--- src/rtl/calculator_pkg.sv ---
// Shared widths and sequencer state encoding for the calculator datapath.
package calculator_pkg;

   localparam int ADDR_W        = 10;
   localparam int DATA_W        = 32;
   localparam int MEM_WORD_SIZE = 64;

   typedef enum logic [2:0] {
      S_IDLE,
      S_READ,
      S_LOAD,
      S_ADD,
      S_PAD,
      S_PADADD,
      S_WRITE,
      S_DONE
   } state_t;

endpackage

--- src/rtl/calc_sequencer.sv ---
// Walks a memory range, feeds word halves to the adder, packs two sums per
// result_buffer word and writes each packed word back to memory.
module calc_sequencer
   import calculator_pkg::*;
#(
   parameter int ADDR_W        = calculator_pkg::ADDR_W,
   parameter int DATA_W        = calculator_pkg::DATA_W,
   parameter int MEM_WORD_SIZE = calculator_pkg::MEM_WORD_SIZE
) (
   input  logic                     clk_i,
   input  logic                     rst_i,
   input  logic                     start_i,
   input  logic [ADDR_W-1:0]        rd_start_addr_i,
   input  logic [ADDR_W-1:0]        rd_end_addr_i,
   input  logic [ADDR_W-1:0]        wr_start_addr_i,
   output logic                     mem_rd_en_o,
   output logic                     mem_wr_en_o,
   output logic [ADDR_W-1:0]        mem_addr_o,
   input  logic [MEM_WORD_SIZE-1:0] mem_rd_data_i,
   output logic [DATA_W-1:0]        op_a_o,
   output logic [DATA_W-1:0]        op_b_o,
   output logic                     loc_sel_o,
   input  logic [MEM_WORD_SIZE-1:0] buffer_i,
   output logic                     busy_o,
   output logic                     done_o
);

   state_t              state_reg, state_next;
   logic [ADDR_W-1:0]   rd_ptr_reg, rd_ptr_next;
   logic [ADDR_W-1:0]   wr_ptr_reg, wr_ptr_next;
   logic [ADDR_W-1:0]   rd_end_reg, rd_end_next;
   logic [DATA_W-1:0]   op_a_reg, op_a_next;
   logic [DATA_W-1:0]   op_b_reg, op_b_next;
   logic                loc_sel_reg, loc_sel_next;

   always_ff @(posedge clk_i) begin
      if (rst_i) begin
         state_reg   <= S_IDLE;
         rd_ptr_reg  <= '0;
         wr_ptr_reg  <= '0;
         rd_end_reg  <= '0;
         op_a_reg    <= '0;
         op_b_reg    <= '0;
         loc_sel_reg <= 1'b0;
      end else begin
         state_reg   <= state_next;
         rd_ptr_reg  <= rd_ptr_next;
         wr_ptr_reg  <= wr_ptr_next;
         rd_end_reg  <= rd_end_next;
         op_a_reg    <= op_a_next;
         op_b_reg    <= op_b_next;
         loc_sel_reg <= loc_sel_next;
      end
   end

   always_comb begin
      state_next   = state_reg;
      rd_ptr_next  = rd_ptr_reg;
      wr_ptr_next  = wr_ptr_reg;
      rd_end_next  = rd_end_reg;
      op_a_next    = op_a_reg;
      op_b_next    = op_b_reg;
      loc_sel_next = loc_sel_reg;
      case (state_reg)
         S_IDLE: begin
            if (start_i) begin
               rd_ptr_next  = rd_start_addr_i;
               wr_ptr_next  = wr_start_addr_i;
               rd_end_next  = rd_end_addr_i;
               loc_sel_next = 1'b0;
               state_next   = (rd_end_addr_i < rd_start_addr_i) ? S_DONE : S_READ;
            end
         end
         S_READ: state_next = S_LOAD;
         S_LOAD: begin
            op_a_next  = mem_rd_data_i[DATA_W-1:0];
            op_b_next  = mem_rd_data_i[MEM_WORD_SIZE-1:DATA_W];
            state_next = S_ADD;
         end
         S_ADD: begin
            if (loc_sel_reg) begin
               state_next = S_WRITE;
            end else if (rd_ptr_reg != rd_end_reg) begin
               // Equality test keeps rd_end at the top of the address space safe.
               loc_sel_next = 1'b1;
               rd_ptr_next  = rd_ptr_reg + ADDR_W'(1);
               state_next   = S_READ;
            end else begin
               state_next = S_PAD;
            end
         end
         S_PAD: begin
            op_a_next    = '0;
            op_b_next    = '0;
            loc_sel_next = 1'b1;
            state_next   = S_PADADD;
         end
         S_PADADD: state_next = S_WRITE;
         S_WRITE: begin
            wr_ptr_next  = wr_ptr_reg + ADDR_W'(1);
            loc_sel_next = 1'b0;
            if (rd_ptr_reg == rd_end_reg) begin
               state_next = S_DONE;
            end else begin
               rd_ptr_next = rd_ptr_reg + ADDR_W'(1);
               state_next  = S_READ;
            end
         end
         S_DONE:  state_next = S_IDLE;
         default: state_next = S_IDLE;
      endcase
   end

   assign mem_rd_en_o = (state_reg == S_READ);
   assign mem_wr_en_o = (state_reg == S_WRITE);
   assign mem_addr_o  = (state_reg == S_READ)  ? rd_ptr_reg :
                        (state_reg == S_WRITE) ? wr_ptr_reg : '0;
   assign op_a_o      = op_a_reg;
   assign op_b_o      = op_b_reg;
   assign loc_sel_o   = loc_sel_reg;
   assign busy_o      = (state_reg != S_IDLE);
   assign done_o      = (state_reg == S_DONE);

   // Write data comes straight from result_buffer outside this block.
   logic unused_buffer;
   assign unused_buffer = ^buffer_i;

endmodule

--- config.mk ---
export PLATFORM = asap7
export DESIGN_NAME = calc_sequencer
export DESIGN_NICKNAME = d
export VERILOG_FILES = /design/src/rtl/calculator_pkg.sv /design/src/rtl/calc_sequencer.sv
export SDC_FILE = /design/constraint.sdc
export NUM_CORES = 1
export LEC_CHECK = 0
export ABC_AREA = 0
export BUFFER_PORTS_ARGS = -buffer_cell BUFx2_ASAP7_75t_R
export CAP_MARGIN = 25
export CORE_UTILIZATION = 46
export CORNER = WC
export CTS_CLUSTER_SIZE = 12
export DETAILED_ROUTE_END_ITERATION = 8
export GPL_ROUTABILITY_DRIVEN = 0
export PLACE_DENSITY = 0.79
export SLEW_MARGIN = 20
export SYNTH_ARGS = -nofsm -noshare
export SYNTH_HDL_FRONTEND = slang
export SYNTH_SLANG_ARGS = --single-unit
--- constraint.sdc ---
# times in ps, capacitances in fF
create_clock -name clk_i -period 475 [get_ports clk_i]
set_input_delay 23.75 -clock clk_i [delete_from_list [all_inputs] [get_ports clk_i]]
set_output_delay 23.75 -clock clk_i [all_outputs]
set_load 3 [all_outputs]
==> out/summary.txt, run 1 <==
largest net degree at the start of global routing -> 44
Synth cell types -> 33
drt first-iter violations -> 173
Starting Density -> 46.8%
Std-Cell Rows -> 47
final period utilization -> 95.2%
Slowest-stage cell, CP -> DFFHQNx1
die area -> 222 sq um
commonest cells after routing, fill and taps aside -> 353 x BUFx2, 98 x DFFHQNx1, 92 x INVx1, 83 x NOR2x1, 78 x AO21x1
Pwr Density -> 7550 nW/um^2
Pins Over Slew Limit -> 0
WL/cell -> 1.76 microns
Syn-to-layout area delta -> 36.9%
HPWL after DPL -> 1230 microns
max_cap viols -> 0
Inserted Diodes -> 0
CP cell instances -> BUFx3, INVx1, OR3x2, BUFx2, OAI22x1, BUFx2
WHS -> 5.55 ps
Pwr Total -> 0.789 mW
Sw Pwr -> 0.279 mW
static leakage -> 1420 nW
vias after detailed routing -> 6569
Final Hold Fails -> 0
TritonCTS clock tree -> built
Vias/cell -> 6.19
Nets -> 1124
Setup CP Type -> reg -> out
average cell area after synthesis -> 0.118 sq um
FF-to-FF path depth -> 7
Tightest Pin Transition -> 142 ps
Mapped Cells -> 648
Core ar. -> 163 sq um
total grt overflow -> 0
fillcell total -> 807
Yosys reg bits -> 98
CTS sink count -> 98
peak supply drop -> 0.00397 V
crit path time final -> 452 ps
CTS buffer count -> 9
Clock transition at path regs -> 47 ps
slowest stage delay, CP -> 88 ps
Worst Setup EP -> mem_addr_o[6]
number of H-tree levels -> 3
final core utilization -> 64.1%
clock power share -> 19.2%
crit path buf inv count -> 4
GRT Total Usage -> 9.86%
switch share -> 35.4%
die height -> 14.9 microns
Final Skew -> 7.60 ps
critical path capture point type -> output port
Reg power frac -> 35.7%
CP delay by family, top -> buffers and inverters
leading cell type in the layout, fill and taps excluded -> BUFx2
min-delay worst type -> in -> reg
Reg-to-Reg Start -> rd_end_reg[3]
register area share after synthesis -> 37.4%
drt first pass iters -> 4
clock latency at the later pin of the worst-skew pair -> 98 ps
Ports -> 240
total routed wirelength -> 1870 microns
final instance area -> 105 sq um
combinational group share of total power -> 45.0%
RSZ-0062 raised after global routing -> false
antenna viol nets, final -> 0
Worst EP required -> 451 ps
Placed Area -> 90.1 sq um
fmax -> 2.21 GHz
CTS root buf -> BUFx4
mapped cell area -> 76.4 sq um
critical path data arrival time -> 428 ps
Worst path depth -> 6
share of cells above drive strength 1 -> 53.1%
Synth warnings -> 1
Syn Nets -> 809
first-pass GRT wire length -> 2880 microns
setup slack, reg-to-reg -> 24 ps
Critical Path Source -> state_reg[1]
Startpoint Class -> flop
port bufs -> 175
chip width -> 14.9 microns
final setup fails -> 0
status -> completed
peak fanout along the critical path -> 8
most frequent cell on the critical path -> BUFx2
Critical R2R Capture -> rd_ptr_reg[3]
Slew HR -> 55.8%
Int Pwr -> 0.509 mW
vias in the first global route -> 6127
drt drc -> 0
maximum clock path buffer count -> 2
==> synthesized netlist by cell type <==
library cell / count / share of area, %
AND2x2: 74 / 8.5
AND3x1: 7 / 0.80
AND4x1: 2 / 0.27
AO21x1: 78 / 8.9
AO221x1: 2 / 0.38
AO222x2: 1 / 0.23
AO22x1: 2 / 0.34
AO32x1: 14 / 2.1
AOI211x1: 2 / 0.46
AOI21x1: 9 / 1.4
AOI221x1: 1 / 0.27
AOI22x1: 1 / 0.19
BUFx2: 55 / 5.2
BUFx3: 1 / 0.11
BUFx6f: 4 / 0.76
DFFHQNx1: 98 / 37
INVx1: 94 / 5.4
MAJx2: 4 / 0.69
NAND2x1: 29 / 3.3
NOR2x1: 83 / 9.5
NOR3x1: 1 / 0.21
OA211x2: 15 / 2.3
OA21x2: 14 / 1.9
OA222x2: 1 / 0.23
OA31x2: 1 / 0.29
OAI21x1: 7 / 1.1
OAI22x1: 8 / 1.5
OR2x2: 4 / 0.46
OR3x1: 14 / 1.6
OR4x1: 5 / 0.67
OR5x1: 1 / 0.15
XNOR2x2: 4 / 0.84
XOR2x2: 12 / 2.5
==> worst register-to-register path, stage by stage, from the launching register on <==
cell and delay (ps):
DFFHQNx1 97, XOR2x2 50, OR4x1 67, OR3x1 53
AO221x1 52, BUFx6f 42, NAND2x1 31, AO32x1 39
==> logic make-up (layout without fill, tap and decap cells) <==
| family | count (synthesis) | after routing | share of synthesized area (%) |
|---|---|---|---|
| AO/OA/AOI/OAI | 156 | 156 | 21.6 |
| XOR/XNOR | 16 | 16 | 3.36 |
| adder cells (fa/ha/maj) | 4 | 4 | 0.687 |
| buffers and inverters | 154 | 474 | 11.5 |
| flip-flops | 98 | 98 | 37.4 |
| AND/OR/NAND/NOR | 220 | 220 | 25.5 |
==> area by class of cell <==
cell class	count	area [sq um]	share of cell area (%)
Multi-Input combinational cell	396	39.1	37.4
Tap cell	94	2.74	2.62
Inverter	94	4.16	3.97
Clock buffer	13	2.30	2.20
Clock inverter	3	0.744	0.711
Timing Repair Buffer	364	27.0	25.8
Sequential cell	98	28.6	27.3
==> stage by stage <==
step	TNS [ps]	setup slack, ps	instances
floorplan	-17.4	-9.40	648
global placement	0	34.4	891
detailed placement	0	33.2	891
CTS	0	0.917	1026
global route	0	2.41	1062
finish	0	22.9	1062
==> repair_timing <==
action	CTS	global route
hold buffers	117	33
setup endpoints to repair	12	10
pin swaps	1	1
hold endpoints to repair	93	33
setup buffers	2	3
gates resized for setup	3	5
==> worst min-delay path by stage <==
stage	from	end	slack, ps	cells after the start
after detailed placement	wr_start_addr_i[1]	wr_ptr_reg[1]	64	3
final	rd_end_addr_i[8]	rd_end_reg[8]	6	3
after global routing	mem_rd_data_i[49]	op_b_o[17]	-0.04	4
after global placement	wr_start_addr_i[1]	wr_ptr_reg[1]	64	3
after floorplan	wr_start_addr_i[1]	wr_ptr_reg[1]	36	2
after CTS	mem_rd_data_i[15]	op_a_o[15]	0.03	4
==> per-layer routing <==
layer	part of all wire (%)	track usage, %	wire length [microns]	up-vias
M7	0	0	0	-
M5	4.9	3.85	92	0
M1	-	-	-	2691
M4	9.5	2.66	178	95
M2	36	21.4	683	3378
M3	49	20.0	918	405
M6	0	0	0	0
==> power by group through the flow <==
| stage | Clock (mW) | Combinational (mW) | Sequential (mW) |
|---|---|---|---|
| floorplan | 0 | 0.277 | 0.291 |
| global placement | 0 | 0.331 | 0.291 |
| detailed placement | 0 | 0.332 | 0.291 |
| CTS | 0.153 | 0.349 | 0.282 |
| global route | 0.158 | 0.371 | 0.285 |
| finish | 0.152 | 0.355 | 0.282 |
Power figures use the tool's default switching activity.
==> run 2: changes to the inputs <==
--- a/config.mk
+++ b/config.mk
@@ -8,12 +8,12 @@
 export ABC_AREA = 0
 export BUFFER_PORTS_ARGS = -buffer_cell BUFx2_ASAP7_75t_R
 export CAP_MARGIN = 25
-export CORE_UTILIZATION = 46
+export CORE_UTILIZATION = 40
 export CORNER = WC
 export CTS_CLUSTER_SIZE = 12
 export DETAILED_ROUTE_END_ITERATION = 8
 export GPL_ROUTABILITY_DRIVEN = 0
-export PLACE_DENSITY = 0.79
+export PLACE_DENSITY = 0.71
 export SLEW_MARGIN = 20
 export SYNTH_ARGS = -nofsm -noshare
 export SYNTH_HDL_FRONTEND = slang
==> out/summary.txt, run 2 (synthesis gave the netlist of run 1 again) <==
fmax -> 2.15 GHz (-2.8%)
status -> completed
Starting Density -> 41.1% (-5.7 points)
leading cell type in the layout, fill and taps excluded -> BUFx2
Core ar. -> 186 sq um (+14%)
CTS root buf -> BUFx4
die height -> 15.8 microns (+6.3%)
Syn-to-layout area delta -> 38.6%
antenna viol nets, final -> 0 (unchanged)
M4 WL -> 221 microns (+24%)
sum of negative setup slack -> 0 ps (unchanged)
GRT Total Usage -> 8.91% (-0.95 points)
Std-Cell Rows -> 50 (+6.4%)
critical path capture point type -> flop
WL/cell -> 1.76 microns (-0.36%)
Startpoint Class -> flop
share of cells above drive strength 1 -> 54.0% (+0.86 points)
RSZ-0062 raised after global routing -> true
static leakage -> 1430 nW (+0.88%)
vias after detailed routing -> 6609 (+0.61%)
WHS -> 4.31 ps (-1.25 ps)
vias in the first global route -> 6215 (+1.4%)
Pwr Density -> 7330 nW/um^2 (-2.9%)
maximum clock path buffer count -> 2 (unchanged)
final period utilization -> 97.9% (+2.8 points)
Final Skew -> 9.28 ps (+1.68 ps)
die area -> 250 sq um (+13%)
first-pass GRT wire length -> 2910 microns (+1.1%)
Pins Over Slew Limit -> 0 (unchanged)
number of H-tree levels -> 3 (unchanged)
largest net degree at the start of global routing -> 65 (+48%)
WL M2 -> 701 microns (+2.6%)
CTS sink count -> 98 (unchanged)
peak supply drop -> 0.00263 V (-34%)
min-delay worst type -> in -> reg
clock latency at the later pin of the worst-skew pair -> 101 ps (+2 ps)
fillcell total -> 908 (+13%)
final instance area -> 106 sq um (+1.3%)
commonest cells after routing, fill and taps aside -> 367 x BUFx2, 98 x DFFHQNx1, 92 x INVx1, 82 x NOR2x1, 78 x AO21x1
Inserted Diodes -> 0 (unchanged)
total grt overflow -> 0 (unchanged)
worst setup margin -> 9.78 ps (-13.1 ps)
total routed wirelength -> 1910 microns (+1.7%)
M3 Wirelength -> 896 microns (-2.4%)
Final Hold Fails -> 0 (unchanged)
HPWL after DPL -> 1260 microns (+2.0%)
Place WS -> 19.7 ps (-13.5 ps)
critical path data arrival time -> 540 ps (+112 ps)
final setup fails -> 0 (unchanged)
port bufs -> 175 (unchanged)
peak fanout along the critical path -> 9 (+1)
Nets -> 1140 (+1.4%)
Setup CP Type -> reg -> reg
drt first-iter violations -> 191 (+10%)
drt drc -> 0 (unchanged)
Worst EP required -> 550 ps (+99 ps)
Tightest Pin Transition -> 141 ps (-0.408 ps)
Slew HR -> 55.9% (+0.13 points)
TritonCTS clock tree -> built
drt first pass iters -> 4 (unchanged)
crit path time final -> 465 ps (+13.1 ps)
CTS buffer count -> 9 (unchanged)
max_cap viols -> 0 (unchanged)
Placed Area -> 90.2 sq um (+0.13%)
final core utilization -> 57.0% (-7.1 points)
Ports -> 240 (unchanged)
chip width -> 15.8 microns (+6.3%)
Vias/cell -> 6.10 (-1.4%)
Clock transition at path regs -> 51 ps (+5 ps)
-- run 2: cell count changes in the layout (fill, tap and decap cells not counted), moves of 2 or more --
cell    previous run  this run
BUFx2            353       367
BUFx6f             4         6
BUFx24             3         1
OR3x1             12        14
OR3x2              2         0
BUFx3              7         4
-- run 2: worst paths after layout --
check | cells past startpoint | slack [ps] | from | endpoint
max | 7 | 10 | rd_end_reg[1] | rd_ptr_reg[8]
min | 4 | 4 | rd_start_addr_i[0] | rd_ptr_reg[0]
max reg2reg | 7 | 10 | rd_end_reg[1] | rd_ptr_reg[8]
min reg2reg | 1 | 96 | wr_ptr_reg[6] | wr_ptr_reg[6]
-- run 2: layer usage --
metal | vias up | share of wire (%) | track usage, %
M1 | 2723 | - | -
M4 | 92 | 12 | 2.56
M7 | - | 0 | 0
M3 | 432 | 47 | 17.5
M2 | 3362 | 37 | 20.3
M6 | 0 | 0 | 0
M5 | 0 | 4.5 | 3.14
-- run 2: critical path, cell delays in order (launching register included) --
cell      delay, ps
DFFHQNx1         96
XOR2x2           49
OR4x1            66
OR3x1            54
AO221x2          70
BUFx4f           46
AO21x1           38
AOI21x1          18
-- run 2: timing repair --
action / 4_1_cts / 5_1_grt
hold endpoints to repair: 95 / 33
setup buffers: 5 / 5
gates resized for setup: 4 / 9
setup endpoints to repair: 10 / 14
hold buffers: 129 / 33
-- run 2: final cells by class --
cell class                      instances  area [sq um]  area share (%)
Sequential cell                        98          28.6            27.0
Clock buffer                           11          1.56            1.47
Multi-Input combinational cell        396          39.2            37.0
Clock inverter                          5          1.21            1.14
Tap cell                              100          2.92            2.75
Timing Repair Buffer                  380          28.3            26.7
Inverter                               94          4.16            3.92
-- run 2: through the flow --
stage / total power, mW / instances
2_1_floorplan: 0.568 / 648
3_3_place_gp: 0.623 / 896
3_5_place_dp: 0.624 / 896
4_1_cts: 0.768 / 1046
5_1_grt: 0.803 / 1084
6_report: 0.777 / 1084
-- run 2: power by group --
group / switching [mW] / internal [mW] / total, mW / leakage [nW]
registers: 0.0262 / 0.255 / 0.282 / 258
clock network: 0.0745 / 0.0571 / 0.132 / 39.0
logic: 0.184 / 0.178 / 0.363 / 1140
==> run 3: changes to the inputs <==
==> constraint.sdc (replaced) <==
# times in ps, capacitances in fF
create_clock -name clk_i -period 420 [get_ports clk_i]
set_input_delay 21 -clock clk_i [delete_from_list [all_inputs] [get_ports clk_i]]
set_output_delay 21 -clock clk_i [all_outputs]
set_load 3 [all_outputs]
==> out/summary.txt, run 3 (synthesis gave the netlist of run 1 again) <==
final instance area -> 110 sq um (+3.9%)
WHS -> 6.21 ps (+1.91 ps)
HPWL after DPL -> 1350 microns (+7.3%)
Inserted Diodes -> 0 (unchanged)
CTS buffer count -> 9 (unchanged)
share of cells above drive strength 1 -> 56.5% (+2.5 points)
maximum clock path buffer count -> 2 (unchanged)
WL M2 -> 698 microns (-0.43%)
worst setup margin -> -23.0 ps (-32.8 ps)
Vias/cell -> 6.09 (about the same)
vias after detailed routing -> 6893 (+4.3%)
CP delay by family, top -> simple AND/OR/NAND/NOR gates
largest net degree at the start of global routing -> 43 (-34%)
total grt overflow -> 0 (unchanged)
drt first-iter violations -> 105 (-45%)
crit path buf inv count -> 1 (unchanged)
Final Hold Fails -> 0 (unchanged)
max_cap viols -> 0 (unchanged)
drt first pass iters -> 3 (-1)
Syn-to-layout area delta -> 44.0%
first-pass GRT wire length -> 2980 microns (+2.6%)
Clock transition at path regs -> 46 ps (-5 ps)
port bufs -> 175 (unchanged)
CP cell instances -> XOR2x2, OR4x1, OR3x1, AO221x1, BUFx6f, NAND2x1, AO32x1
commonest cells after routing, fill and taps aside -> 386 x BUFx2, 98 x DFFHQNx1, 89 x INVx1, 82 x NOR2x1, 78 x AO21x1
peak fanout along the critical path -> 9 (unchanged)
slowest stage delay, CP -> 92 ps (-4 ps)
antenna viol nets, final -> 0 (unchanged)
final non-filler cell total -> 1131 (+4.3%)
final period utilization -> 105% (+7.5 points)
final setup fails -> 14 (+14)
Pins Over Slew Limit -> 0 (unchanged)
Slowest-stage cell, CP -> DFFHQNx1
Pwr Density -> 8360 nW/um^2 (+14%)
total routed wirelength -> 1970 microns (+3.5%)
Core ar. -> 186 sq um (unchanged)
crit path time final -> 443 ps (-22.2 ps)
min-delay worst type -> in -> reg
CTS root buf -> BUFx4
Starting Density -> 41.1% (unchanged)
status -> finished with violations
Pwr Total -> 0.920 mW (+18%)
Startpoint Class -> flop
peak supply drop -> 0.00267 V (+1.6%)
vias in the first global route -> 6431 (+3.5%)
TritonCTS clock tree -> built
Worst EP required -> 496 ps (-54 ps)
die height -> 15.8 microns (unchanged)
fmax -> 2.26 GHz (+5.0%)
chip width -> 15.8 microns (unchanged)
critical path data arrival time -> 519 ps (-21 ps)
Cells after DPL -> 927 (+3.5%)
leading cell type in the layout, fill and taps excluded -> BUFx2
Worst path depth -> 7 (unchanged)
die area -> 250 sq um (unchanged)
M3 Wirelength -> 953 microns (+6.4%)
fillcell total -> 938 (+3.3%)
RSZ-0062 raised after global routing -> true
Std-Cell Rows -> 50 (unchanged)
Place WS -> -18.3 ps (-38.0 ps)
Setup CP Type -> reg -> reg
Final Skew -> 7.64 ps (-1.65 ps)
worst hold path cell count -> 4 (unchanged)
Ports -> 240 (unchanged)
number of H-tree levels -> 3 (unchanged)
critical path capture point type -> flop
Nets -> 1187 (+4.1%)
Placed Area -> 93.0 sq um (+3.2%)
CTS sink count -> 98 (unchanged)
static leakage -> 1550 nW (+8.1%)
Tightest Pin Transition -> 147 ps (+5.64 ps)
failing checks -> negative setup slack
WL/cell -> 1.74 microns (-0.84%)
FF-to-FF path depth -> 7 (unchanged)
M4 WL -> 223 microns (+0.90%)
GRT Total Usage -> 9.30% (+0.39 points)
Slew HR -> 54.1% (-1.8 points)
drt drc -> 0 (unchanged)
clock latency at the later pin of the worst-skew pair -> 97 ps (-3 ps)
[run 3: cell types whose count changed in the layout (fill, tap and decap cells not counted), moves of 2 or more]
| cell | change |
|---|---|
| BUFx3 | +21 |
| BUFx2 | +19 |
| BUFx6f | +11 |
| INVx1 | -3 |
| BUFx4f | -2 |
| INVx2 | +2 |
| INVx3 | +2 |
[run 3: final cells by class]
type / count / area (sq um) / share of cell area [%]
Multi-Input combinational cell: 396 / 39.1 / 35.6
Timing Repair Buffer: 427 / 32.8 / 29.8
Sequential cell: 98 / 28.6 / 26.0
Inverter: 94 / 4.21 / 3.83
Tap cell: 100 / 2.92 / 2.65
Clock buffer: 13 / 1.94 / 1.76
Clock inverter: 3 / 0.496 / 0.450
[run 3: repair_timing]
action / CTS / global route
resized for setup: 26 / 10
pin swaps: 12 / 11
setup endpoints to repair: 23 / 38
hold endpoints to repair: 95 / 26
hold buffers: 140 / 26
gates cloned: 0 / 0
setup buffers: 18 / 5
[run 3: path summary, 6_finish.rpt]
path | slack (ps) | end | start
worst max register to register | -23 | rd_ptr_reg[3] | rd_end_reg[8]
worst min register to register | 99 | wr_ptr_reg[6] | wr_ptr_reg[6]
worst max-delay path | -23 | rd_ptr_reg[3] | rd_end_reg[8]
worst min-delay path | 6 | op_b_o[1] | mem_rd_data_i[33]
[run 3: layer usage]
metal / GRT usage [%] / share of wire, %
M2: 20.3 / 35
M3: 19.0 / 48
M4: 2.48 / 11
M5: 3.40 / 4.8
M6: 0 / 0
M7: 0 / 0
[run 3: power by group]
group,leakage [nW],switching [mW],internal (mW),total [mW]
combinational,1250,0.219,0.231,0.451
clock,41.3,0.0760,0.0748,0.151
sequential,258,0.0289,0.289,0.318
[run 3: per-stage QoR]
step,setup TNS [ps],util [%]
global route,-451,59.2
global placement,-110,50.1
CTS,-204,57.8
detailed placement,-112,50.1
floorplan,-581,-
finish,-160,59.2
[run 3: worst min-delay path, cell delays in order]
cell and delay [ps]:
BUFx2 24, BUFx2 27, AO21x1 30, AND2x2 28
